<file path="src/rtl/uart_rx.sv">
// 8N1 serial receiver: 2-FF synchronizer, mid-bit sampling FSM, zero-extended
// byte output with single-cycle write-enable and framing-error pulses.
module uart_rx #(
  parameter int ANCHO        = 32,
  parameter int CLKS_PER_BIT = 868
) (
  input  logic             clk,
  input  logic             rst_i,
  input  logic             rx_i,
  output logic [ANCHO-1:0] data_o,
  output logic             we_o,
  output logic             frame_err_o,
  output logic             busy_o
);

  localparam int CW = $clog2(CLKS_PER_BIT);
  localparam logic [CW-1:0] H_CNT    = CW'((CLKS_PER_BIT - 1) / 2);
  localparam logic [CW-1:0] LAST_CNT = CW'(CLKS_PER_BIT - 1);

  typedef enum logic [1:0] {
    S_IDLE,
    S_START,
    S_DATA,
    S_STOP
  } state_e;

  state_e        state_q, state_d;
  logic [CW-1:0] cnt_q, cnt_d;
  logic [2:0]    idx_q, idx_d;
  logic [7:0]    shift_q, shift_d;
  logic [7:0]    data_q, data_d;
  logic          we_q, we_d;
  logic          ferr_q, ferr_d;
  logic          sync1_q, sync2_q;
  logic          rx_s;

  // Synchronizer flops idle high so reset never looks like a start bit
  always_ff @(posedge clk) begin
    if (rst_i) begin
      sync1_q <= 1'b1;
      sync2_q <= 1'b1;
    end else begin
      sync1_q <= rx_i;
      sync2_q <= sync1_q;
    end
  end

  assign rx_s = sync2_q;

  always_comb begin
    state_d = state_q;
    cnt_d   = cnt_q;
    idx_d   = idx_q;
    shift_d = shift_q;
    data_d  = data_q;
    we_d    = 1'b0;
    ferr_d  = 1'b0;
    unique case (state_q)
      S_IDLE: begin
        cnt_d = '0;
        idx_d = '0;
        if (!rx_s) state_d = S_START;
      end
      S_START: begin
        // Start bit re-checked at mid-bit; a high line here was only a glitch
        if (cnt_q == H_CNT) begin
          cnt_d   = '0;
          state_d = rx_s ? S_IDLE : S_DATA;
        end else begin
          cnt_d = cnt_q + 1'b1;
        end
      end
      S_DATA: begin
        if (cnt_q == LAST_CNT) begin
          cnt_d          = '0;
          shift_d[idx_q] = rx_s;
          if (idx_q == 3'd7) state_d = S_STOP;
          else               idx_d   = idx_q + 3'd1;
        end else begin
          cnt_d = cnt_q + 1'b1;
        end
      end
      S_STOP: begin
        // Leaving at mid-stop-bit leaves half a bit to catch the next start edge
        if (cnt_q == LAST_CNT) begin
          cnt_d   = '0;
          state_d = S_IDLE;
          if (rx_s) begin
            data_d = shift_q;
            we_d   = 1'b1;
          end else begin
            ferr_d = 1'b1;
          end
        end else begin
          cnt_d = cnt_q + 1'b1;
        end
      end
      default: state_d = S_IDLE;
    endcase
  end

  always_ff @(posedge clk) begin
    if (rst_i) begin
      state_q <= S_IDLE;
      cnt_q   <= '0;
      idx_q   <= '0;
      shift_q <= '0;
      data_q  <= '0;
      we_q    <= 1'b0;
      ferr_q  <= 1'b0;
    end else begin
      state_q <= state_d;
      cnt_q   <= cnt_d;
      idx_q   <= idx_d;
      shift_q <= shift_d;
      data_q  <= data_d;
      we_q    <= we_d;
      ferr_q  <= ferr_d;
    end
  end

  assign data_o      = {{(ANCHO-8){1'b0}}, data_q};
  assign we_o        = we_q;
  assign frame_err_o = ferr_q;
  assign busy_o      = (state_q != S_IDLE);

endmodule
</file>
<file path="config.mk">
export PLATFORM = ihp-sg13g2
export DESIGN_NAME = uart_rx
export DESIGN_NICKNAME = d
export VERILOG_FILES = /design/src/rtl/uart_rx.sv
export SDC_FILE = /design/constraint.sdc
export NUM_CORES = 1
export LEC_CHECK = 0
export BUFFER_PORTS_ARGS = -buffer_cell sg13g2_buf_2
export CORE_ASPECT_RATIO = 1.5
export CORE_MARGIN = 35
export CORE_UTILIZATION = 50
export DETAILED_ROUTE_END_ITERATION = 10
export PLACE_DENSITY = 0.83
export SYNTH_ARGS = -nofsm -noshare
export SYNTH_HDL_FRONTEND = slang
export SYNTH_SLANG_ARGS = --single-unit
</file>
<file path="constraint.sdc">
create_clock -name clk -period 2.6 [get_ports clk]
set_input_delay 0.65 -clock clk [delete_from_list [all_inputs] [get_ports clk]]
set_output_delay 0.65 -clock clk [all_outputs]
set_load 0.01 [all_outputs]
</file>
==> results of run 1 <==
-- cells by family after synthesis --
group | count (synthesis) | synth area share
muxes | 16 | 0.08538
DFF | 35 | 0.5043
buffers and inverters | 36 | 0.07844
and+or+nand+nor | 95 | 0.2599
AOI/OAI and AO/OA | 8 | 0.02508
other | 2 | 0.004269
xor gates and xnor gates | 10 | 0.04269
-- power groups by stage --
stage | registers [mW] | clock network, mW | logic (mW)
floorplan | 0.737 | 0 | 0.0283
global placement | 0.738 | 0 | 0.0250
detailed placement | 0.738 | 0 | 0.0254
CTS | 0.729 | 0.265 | 0.0254
global route | 0.728 | 0.287 | 0.0351
finish | 0.729 | 0.256 | 0.0294
-- final cells by class --
cell class,count,area [um^2]
fillers,337,2446
flip-flops and latches,35,1715
multi-input cells,129,1404
tie cells,59,428.2
repair buffers,22,183.3
clock buffers,9,130.6
clock inverters,5,27.22
inverters,3,16.33
-- metal layers --
metal   vias up  share of wire  global-route usage
Metal1      740              -                   -
Metal2      565           0.65              0.1086
Metal3       14           0.34             0.04516
Metal4        0          0.012                   0
Metal5        -              0                   0
-- registers in the layout, summed over array words and instances (netlist names) --
name         cells
frame_err_o      1
cnt_q           10
sync1_q          1
state_q          2
rx_s             1
shift_q          8
we_o             1
idx_q            3
data_q           8
-- worst reg2reg max path, delay by kind of cell, from the launching register on --
family / cells / stage delay, ps
buf+inv: 1 / 150
mux: 1 / 210
simple gates: 3 / 640
flops: 1 / 240
-- cell usage in the layout, fill, tap and decap left out, types with 4 or more instances in the layout --
master,netlist,routed
buf_1,30,9
buf_2,2,13
buf_4,1,9
dfrbpq_1,35,35
inv_1,3,8
mux2_1,16,16
nand2_1,10,10
nand2b_1,4,4
nand3_1,13,13
nor2_1,9,9
nor2b_1,22,22
nor3_1,13,13
or2_1,7,7
tiehi,1,35
tielo,1,24
xor2_1,7,7
-- stage by stage --
step,power (mW),std cells,hold WS [ps]
floorplan,0.7648,259,266.5
global placement,0.7626,248,273.0
detailed placement,0.7629,248,276.9
CTS,1.019,262,291.5
global route,1.050,262,301.2
finish,1.015,262,289.9
-- final timing paths --
kind                        from                 endpoint  slack (ps)  cells after the start
max          cnt_q[1]$_SDFF_PP0_  shift_q[7]$_SDFFE_PP0P_        1230                      5
min           sync1_q$_SDFF_PP1_          rx_s$_SDFF_PP1_         290                      1
max reg2reg  cnt_q[1]$_SDFF_PP0_  shift_q[7]$_SDFFE_PP0P_        1230                      5
min reg2reg   sync1_q$_SDFF_PP1_          rx_s$_SDFF_PP1_         290                      1
==> flow_summary.ini, run 1 <==
[setup_path]
endpoint_kind = flop
crit_slowest_cell = dfrbpq_1
path_class = flop to flop
path_cells = nand4_1 > or2_1 > buf_1 > nor4_1 > mux2_1
crit_path_start_kind = flop
crit_family = simple AND/OR/NAND/NOR gates
arrival_ps = 1470
path_buf_inv = 1
slowest_delay_ps = 240
cp.required_ps = 2700
cp_max_fo = 6

[timing]
slew_headroom = 0.8752
fin_worst_skew_ps = 6.270
rsz0062_at_grt = false
finalCritPeriodShare = 0.5254
slew_violations = 0
drv_fanout = 0
tns_ps = 0
fin_crit_ps = 1366
hold_viol = 0
setup-violations-final = 0
max_freq_ghz = 0.7321
fin_ws_ps = 1234
worstMarginPinSlew_ps = 313.0

[synthesis]
avgSynthCellArea_um2 = 16.83
syn_inst = 202
yosysTopAreaCellShare = 0.5043
yosysUniqueCellTypes = 31
ys_top_cells_by_area = dfrbpq_1 (50%), mux2_1 (8.5%), buf_1 (6.4%)
synth-warning-count = 1
ys_seq_elements = 35
synth_flop_cell = dfrbpq_1
syn-cell-area_um2 = 3400
yosysMostFrequentCell = dfrbpq_1
synth_area_leader_cell = dfrbpq_1
synthTopCellsByCount = dfrbpq_1 (35), buf_1 (30), nor2b_1 (22)
yosysSeqAreaShare = 0.5043

[placed_design]
portBuffers = 13
dp.final_hpwl_um = 4918
place_area_um2 = 3747
dp_slack_ps = 1066
gp_congestion = 0.4819

[clock_tree]
cts.clk_slew.worst_paths_ps = 40
holdBufCountCts = 0
clock_latency_ps = 220
clock_sink_count = 35
cts_buffer_depth = 2
root_buffer = buf_4
cts_buffers = 9
htree_levels = 3
cts_tree = done
postCtsSetupRepairBufs = 0
cts_resized = 0

[floorplanning]
die_area_um2 = 23480
dieHeight_um = 171.0
nWellTaps = 0
die_w_um = 137.3
ios = 38
initial_core_util = 0.5354
std_cell_rows = 25
core_um2 = 6350

[final_layout]
finish.utilization = 0.6149
antennaDiodeCount = 0
area_growth_syn_to_layout_pct = 14.83
nets = 262
stdcell_area_um2 = 3905
drive_gt1_frac = 0.09160

[power]
internal_power_mw = 0.8641
ir_worst_vdd_uv = 2200
clock_power_share = 0.253
p_per_area_nw_per_um2 = 259.9
p_switching_mw = 0.1505
swShare = 0.1483
power.leakage_nw = 165.5
power_frac_seq = 0.718
combPwrFrac = 0.029

[hold_path]
hold_path_class = flop to flop

[global_route]
grt_pass1_vias = 1354
antenna_found_initial = 0
gr-usage-all-layers = 0.03641
grt_pass1_wl_um = 9050
grt_overflow = 0
grt_max_degree = 9

[drt]
wl_metal3_um = 2080
drt_wl_total_um = 6091
drt-metal2-wl_um = 3939
viasPerCell = 5.034
drtIter0Drc = 86
drc = 0
wl_per_cell_um = 23.25
ant_nets = 0
dr_total_vias = 1319
metal4_length_um = 71
dr.pass1.iters = 4

[run]
maxCapViolCount = 0

[run_status]
status = completed
Note: power is estimated with default switching activity, not from simulation.
==> run 2, diff against run 1 <==
--- a/config.mk
+++ b/config.mk
@@ -5,12 +5,13 @@
 export SDC_FILE = /design/constraint.sdc
 export NUM_CORES = 1
 export LEC_CHECK = 0
+export ABC_AREA = 1
 export BUFFER_PORTS_ARGS = -buffer_cell sg13g2_buf_2
 export CORE_ASPECT_RATIO = 1.5
 export CORE_MARGIN = 35
 export CORE_UTILIZATION = 50
 export DETAILED_ROUTE_END_ITERATION = 10
-export PLACE_DENSITY = 0.83
+export PLACE_DENSITY = 0.86
 export SYNTH_ARGS = -nofsm -noshare
 export SYNTH_HDL_FRONTEND = slang
 export SYNTH_SLANG_ARGS = --single-unit
==> constraint.sdc (replaced) <==
create_clock -name clk -period 1.21 [get_ports clk]
set_input_delay 0.3025 -clock clk [delete_from_list [all_inputs] [get_ports clk]]
set_output_delay 0.3025 -clock clk [all_outputs]
set_load 0.01 [all_outputs]
==> run 2 against run 1 <==
  * Maximum frequency is 19% higher
  * Wire length grew 4.2%
  * Area after synthesis is 0.59% lower
  * First-iteration DRC count is 70% higher
  * Die area is 0.31% lower
  * Largest power group unchanged
  * Clock skew shrank 0.57 ps
  * Combinational power grew to 10 times the previous value
  * Largest cell class unchanged
==> flow_summary.ini, run 2 <==
[final_layout]
seqCellArea_um2 = 1722
largest_register_ff_count = 10
area_growth_syn_to_layout_pct = 19.54
mostFrequentLayoutCells = nor2_1 (35), tiehi (35), nand2_1 (32)
regMostFlops = cnt_q
fillCellCount = 332
multi_input_area_um2 = 1328
drive_gt1_frac = 0.1392
antennaDiodeCount = 0
top_regs = cnt_q (10), data_q (8), shift_q (8)
stdcell_area_um2 = 4041
nets = 316

[synthesis]
syn_inst = 240
synth_comb_area_leader = simple AND/OR/NAND/NOR gates
yosysSeqAreaShare = 0.5073
ys_seq_elements = 35
avgSynthCellArea_um2 = 14.08
synth_flop_cell = dfrbpq_1
yosysUniqueCellTypes = 24
yosysTopAreaCellShare = 0.5073
ys_top_cells_by_area = dfrbpq_1 (51%), nand2_1 (7.5%), nor2_1 (7.5%)
syn-cell-area_um2 = 3380
synthMuxAreaShare = 0
synthTopCellsByCount = dfrbpq_1 (35), nand2_1 (35), nor2_1 (35)
yosys.area_share.xor_xnor = 0.008588
synth-compound-area-share = 0.06333
synth_area_leader_cell = dfrbpq_1
synth-simple-area-share = 0.3178
synth-warning-count = 1

[placed_design]
dp.final_hpwl_um = 5207
place_area_um2 = 3805
portBuffers = 13
gp_congestion = 0.5071

[run]
maxCapViolCount = 0

[power]
power.leakage_nw = 155.0
power_frac_seq = 0.658
combPwrFrac = 0.119
p_per_area_nw_per_um2 = 617.2
internal_power_mw = 1.996
swShare = 0.1995
ir_worst_vdd_uv = 4512
clock_power_share = 0.223
p_switching_mw = 0.4976
finalPower_mw = 2.494

[drt]
drc = 0
viasPerCell = 5.155
drt_wl_total_um = 6345
drtIter0Drc = 146
dr_total_vias = 1629
dr.pass1.iters = 4
ant_nets = 0
wl_per_cell_um = 20.08

[timing]
fin_crit_ps = 1147
fin_worst_skew_ps = 5.696
holdWs_ps = 230.0
worstMarginPinSlew_ps = 225.2
slew_headroom = 0.9102
max_freq_ghz = 0.8715
finalCritPeriodShare = 0.9483
setup-violations-final = 0
drv_fanout = 0
hold_viol = 0
slew_violations = 0
rsz0062_at_grt = true

[setup_path]
path_class = flop to flop
arrival_ps = 1240
slowest_delay_ps = 210
crit_path_start_kind = flop
cp_max_fo = 5
endpoint_kind = flop
crit_start = cnt_q[7]$_SDFF_PP0_
reg2reg_from = cnt_q[7]$_SDFF_PP0_
cp.required_ps = 1310
path_cells = inv_2 > nand2_2 > nor2_2 > nand3_1 > nor2_1 > nand3_1 > nand2b_1 > nand2_1 > nor2_1
crit_slowest_cell = dfrbpq_2

[floorplanning]
core_um2 = 6305
initial_core_util = 0.5361
std_cell_rows = 25
ios = 38
nWellTaps = 0
die_area_um2 = 23410
dieHeight_um = 170.7
die_w_um = 137.1

[clock_tree]
cts_buffer_depth = 2
htree_levels = 3
cts.clk_slew.worst_paths_ps = 40
holdBufCountCts = 0
cts_buffers = 9
clock_sink_count = 35
clock_latency_ps = 220
root_buffer = buf_4
cts_tree = done

[global_route]
antenna_found_initial = 0
grt_pass1_vias = 1545
grt_max_degree = 9
grt_pass1_wl_um = 9799
gr-usage-all-layers = 0.03838
grt_overflow = 0

[hold_path]
min_from = rst_i
hold_path_class = input pin to flop

[run_status]
status = completed
[run 2: cell count changes after synthesis, moves of 5 or more]
cell,before,now
mux2_1,16,0
nand3_1,13,22
inv_1,3,18
xor2_1,7,0
nand2_2,0,5
nor2_1,9,35
nor2b_1,22,5
a21oi_1,2,18
nand2_1,10,35
or2_1,7,0
[run 2: worst paths after layout]
| check | endpoint | slack (ps) | cells past startpoint |
|---|---|---|---|
| max | shift_q[3]$_SDFFE_PP0P_ | 60 | 9 |
| min | idx_q[2]$_SDFFE_PP0P_ | 230 | 2 |
| max reg2reg | shift_q[3]$_SDFFE_PP0P_ | 60 | 9 |
| min reg2reg | rx_s$_SDFF_PP1_ | 270 | 1 |
[run 2: cell type report]
type,count,share of cell area
multi-input combinational,153,0.3287
clock buffer,9,0.03233
tie,59,0.1060
timing repair buffer,35,0.07140
sequential,35,0.4261
inverter,20,0.02874
clock inverter,5,0.006736
[run 2: routing by layer]
metal | GRT usage | up-vias | part of all wire | routed length [um]
Metal1 | - | 869 | - | -
Metal2 | 0.1049 | 685 | 0.53 | 3375
Metal3 | 0.05428 | 75 | 0.40 | 2508
Metal4 | 0.0007728 | 0 | 0.073 | 461
Metal5 | 0 | - | 0 | 0
[run 2: critical path: cells and delay by family (launching register included)]
| family | cells | cell delay, ps |
|---|---|---|
| buf+inv | 1 | 40 |
| simple gates | 8 | 770 |
| flops | 1 | 210 |
[run 2: what timing repair did]
action | 4_1_cts | 5_1_grt
endpoints found under the setup margin | 0 | 15
gates resized for setup | 0 | 8
endpoints found under the hold margin | 0 | 0
setup buffers | 0 | 7
[run 2: power groups by stage]
stage	Combinational [mW]	Clock, mW	Sequential, mW
final	0.298	0.555	1.64
after global routing	0.342	0.619	1.64
after CTS	0.294	0.568	1.64
after detailed placement	0.294	0	1.66
after global placement	0.287	0	1.66
after floorplan	0.231	0	1.65
[run 2: cell families (layout without fill, tap and decap cells)]
family,Yosys count,count (layout)
AOI/OAI and AO/OA,22,22
xor gates and xnor gates,2,2
buffers and inverters,50,69
DFF,35,35
other,2,59
and+or+nand+nor,129,129
[run 2: per-stage QoR]
step	TNS, ps	instances	util	worst slack, ps
after floorplan	0	297	-	157.9
after global placement	0	295	0.6035	138.0
after detailed placement	0	295	0.6035	81.55
after CTS	0	309	0.6285	54.44
after global routing	-188.4	316	0.6409	-50.48
final	0	316	0.6409	62.53
==> run 3, diff against run 2 <==
--- a/config.mk
+++ b/config.mk
@@ -11,7 +11,7 @@
 export CORE_MARGIN = 35
 export CORE_UTILIZATION = 50
 export DETAILED_ROUTE_END_ITERATION = 10
-export PLACE_DENSITY = 0.86
+export PLACE_DENSITY = 0.83
 export SYNTH_ARGS = -nofsm -noshare
 export SYNTH_HDL_FRONTEND = slang
 export SYNTH_SLANG_ARGS = --single-unit
==> constraint.sdc (replaced) <==
create_clock -name clk -period 1.2 [get_ports clk]
set_input_delay 0.3 -clock clk [delete_from_list [all_inputs] [get_ports clk]]
set_output_delay 0.3 -clock clk [all_outputs]
set_load 0.01 [all_outputs]
==> run 3 against run 2 <==
  * Hold slack got worse by 11 ps
  * Wire length increased by 2.9%
  * Die area unchanged
  * Register-to-register slack about the same
  * Clock-buffer cell count unchanged
  * Combinational power increased by 4%
  * Final area decreased by 1.0%
  * Sequential cell count unchanged
  * Sequential power about the same
  * Clock skew decreased by 0.56 ps
  * Non-clock buffer count decreased by 4
==> flow_summary.ini, run 3 (synthesized netlist as in run 2, its figures left out) <==
[timing]
fin_worst_skew_ps = 5.134
fin_ws_ps = 52.00
drv_fanout = 0
slew_violations = 0
slew_headroom = 0.9076
worstMarginPinSlew_ps = 231.6
finalCritPeriodShare = 0.9567
setup-violations-final = 0
rsz0062_at_grt = false
max_freq_ghz = 0.8711
fin_crit_ps = 1148
hold_viol = 0

[final_layout]
mostFrequentLayoutCells = nand2_1 (35), tiehi (35), nor2_1 (34)
final_cells = 312
drive_gt1_frac = 0.1346
largest_register_ff_count = 10
antennaDiodeCount = 0
regMostFlops = cnt_q
area_growth_syn_to_layout_pct = 18.30
fillCellCount = 347
finish.utilization = 0.6342
multi_input_area_um2 = 1321
seqCellArea_um2 = 1722
stdcell_area_um2 = 3999
nets = 312
top_regs = cnt_q (10), data_q (8), shift_q (8)

[placed_design]
dp_slack_ps = -3.989
place_area_um2 = 3814
portBuffers = 13
dp_cells = 296
dp.final_hpwl_um = 5319
gp_congestion = 0.4997

[drt]
dr.pass1.iters = 4
dr_total_vias = 1577
drc = 0
drtIter0Drc = 133
viasPerCell = 5.054
ant_nets = 0
wl_per_cell_um = 20.92
drt_wl_total_um = 6526

[setup_path]
cp.required_ps = 1290
path_class = flop to flop
arrival_ps = 1240
endpoint_kind = flop
cp_max_fo = 4
crit_path_start_kind = flop

[global_route]
gr-usage-all-layers = 0.03918
grt_max_degree = 9
antenna_found_initial = 0
grt_pass1_vias = 1531
grt_overflow = 0
grt_pass1_wl_um = 9936

[floorplanning]
die_area_um2 = 23410
ios = 38
initial_core_util = 0.5361
nWellTaps = 0
std_cell_rows = 25
dieHeight_um = 170.7
die_w_um = 137.1
core_um2 = 6305

[power]
p_switching_mw = 0.5110
ir_worst_vdd_uv = 3701
internal_power_mw = 2.014
power_frac_seq = 0.655
combPwrFrac = 0.123
swShare = 0.2023
finalPower_mw = 2.525
clock_power_share = 0.223
power.leakage_nw = 156.0
p_per_area_nw_per_um2 = 631.5

[clock_tree]
htree_levels = 3
root_buffer = buf_4
clock_latency_ps = 230
cts.clk_slew.worst_paths_ps = 40
cts_buffers = 9
cts_tree = done
cts_buffer_depth = 2
clock_sink_count = 35

[run]
maxCapViolCount = 0

[hold_path]
hold_path_class = input pin to flop

[run_status]
status = completed
-- run 3: cell types whose count changed in the layout (fill, tap and decap cells not counted) --
cell     delta
buf_1       -4
nand2_1     +3
nand2_2     -3
buf_2       +1
buf_4       -1
nor2_1      -1
nor2_2      +1
-- run 3: repair_timing --
| action | CTS | global route |
|---|---|---|
| resized for setup | 0 | 6 |
| setup endpoints to repair | 3 | 18 |
| pin swaps | 1 | 6 |
| setup buffers | 2 | 0 |
| hold buffers | 0 | 0 |
| cloned | 0 | 0 |
-- run 3: power by group through the flow --
stage	logic [mW]	clock network, mW	registers (mW)
after floorplan	0.233	0	1.66
after global placement	0.291	0	1.67
after detailed placement	0.300	0	1.67
after CTS	0.301	0.574	1.65
after global routing	0.351	0.623	1.65
final	0.310	0.562	1.65
-- run 3: final timing paths --
check	from	end	slack (ps)	cells past startpoint
hold / removal	rst_i	idx_q[2]$_SDFFE_PP0P_	220	2
setup reg to reg	cnt_q[7]$_SDFF_PP0_	data_q[4]$_SDFFE_PP0P_	50	8
hold reg to reg	sync1_q$_SDFF_PP1_	rx_s$_SDFF_PP1_	270	1
setup / recovery	cnt_q[7]$_SDFF_PP0_	data_q[4]$_SDFFE_PP0P_	50	8
-- run 3: per-layer routing --
metal   routed length (um)  track usage  vias to the layer above
Metal2                3924       0.1142                      673
Metal4                 262            0                        2
Metal3                2335      0.05060                       42
Metal5                   3            0                        -
Metal1                   -            -                      860
-- run 3: final cells by class --
cell class	count	area share
Clock inverter	5	0.006806
Clock buffer	9	0.03267
Inverter	20	0.02904
Multi-Input combinational cell	153	0.3303
Sequential cell	35	0.4306
Tie cell	59	0.1071
Timing Repair Buffer	31	0.06352
-- run 3: through the flow --
stage / setup TNS (ps) / hold WS (ps)
after CTS: 0 / 211.2
after global placement: 0 / 256.3
after global routing: 0 / 201.4
after floorplan: 0 / 252.6
final: 0 / 219.1
after detailed placement: -3.989 / 258.8
-- run 3: critical path, cell delays in order (launching register included) --
cell and delay (ps):
dfrbpq_2 210, inv_2 30, nand2_2 40, nor2_2 50, nand3_1 150, nor3_2 190
buf_2 150, nand3_1 90, a21oi_1 90
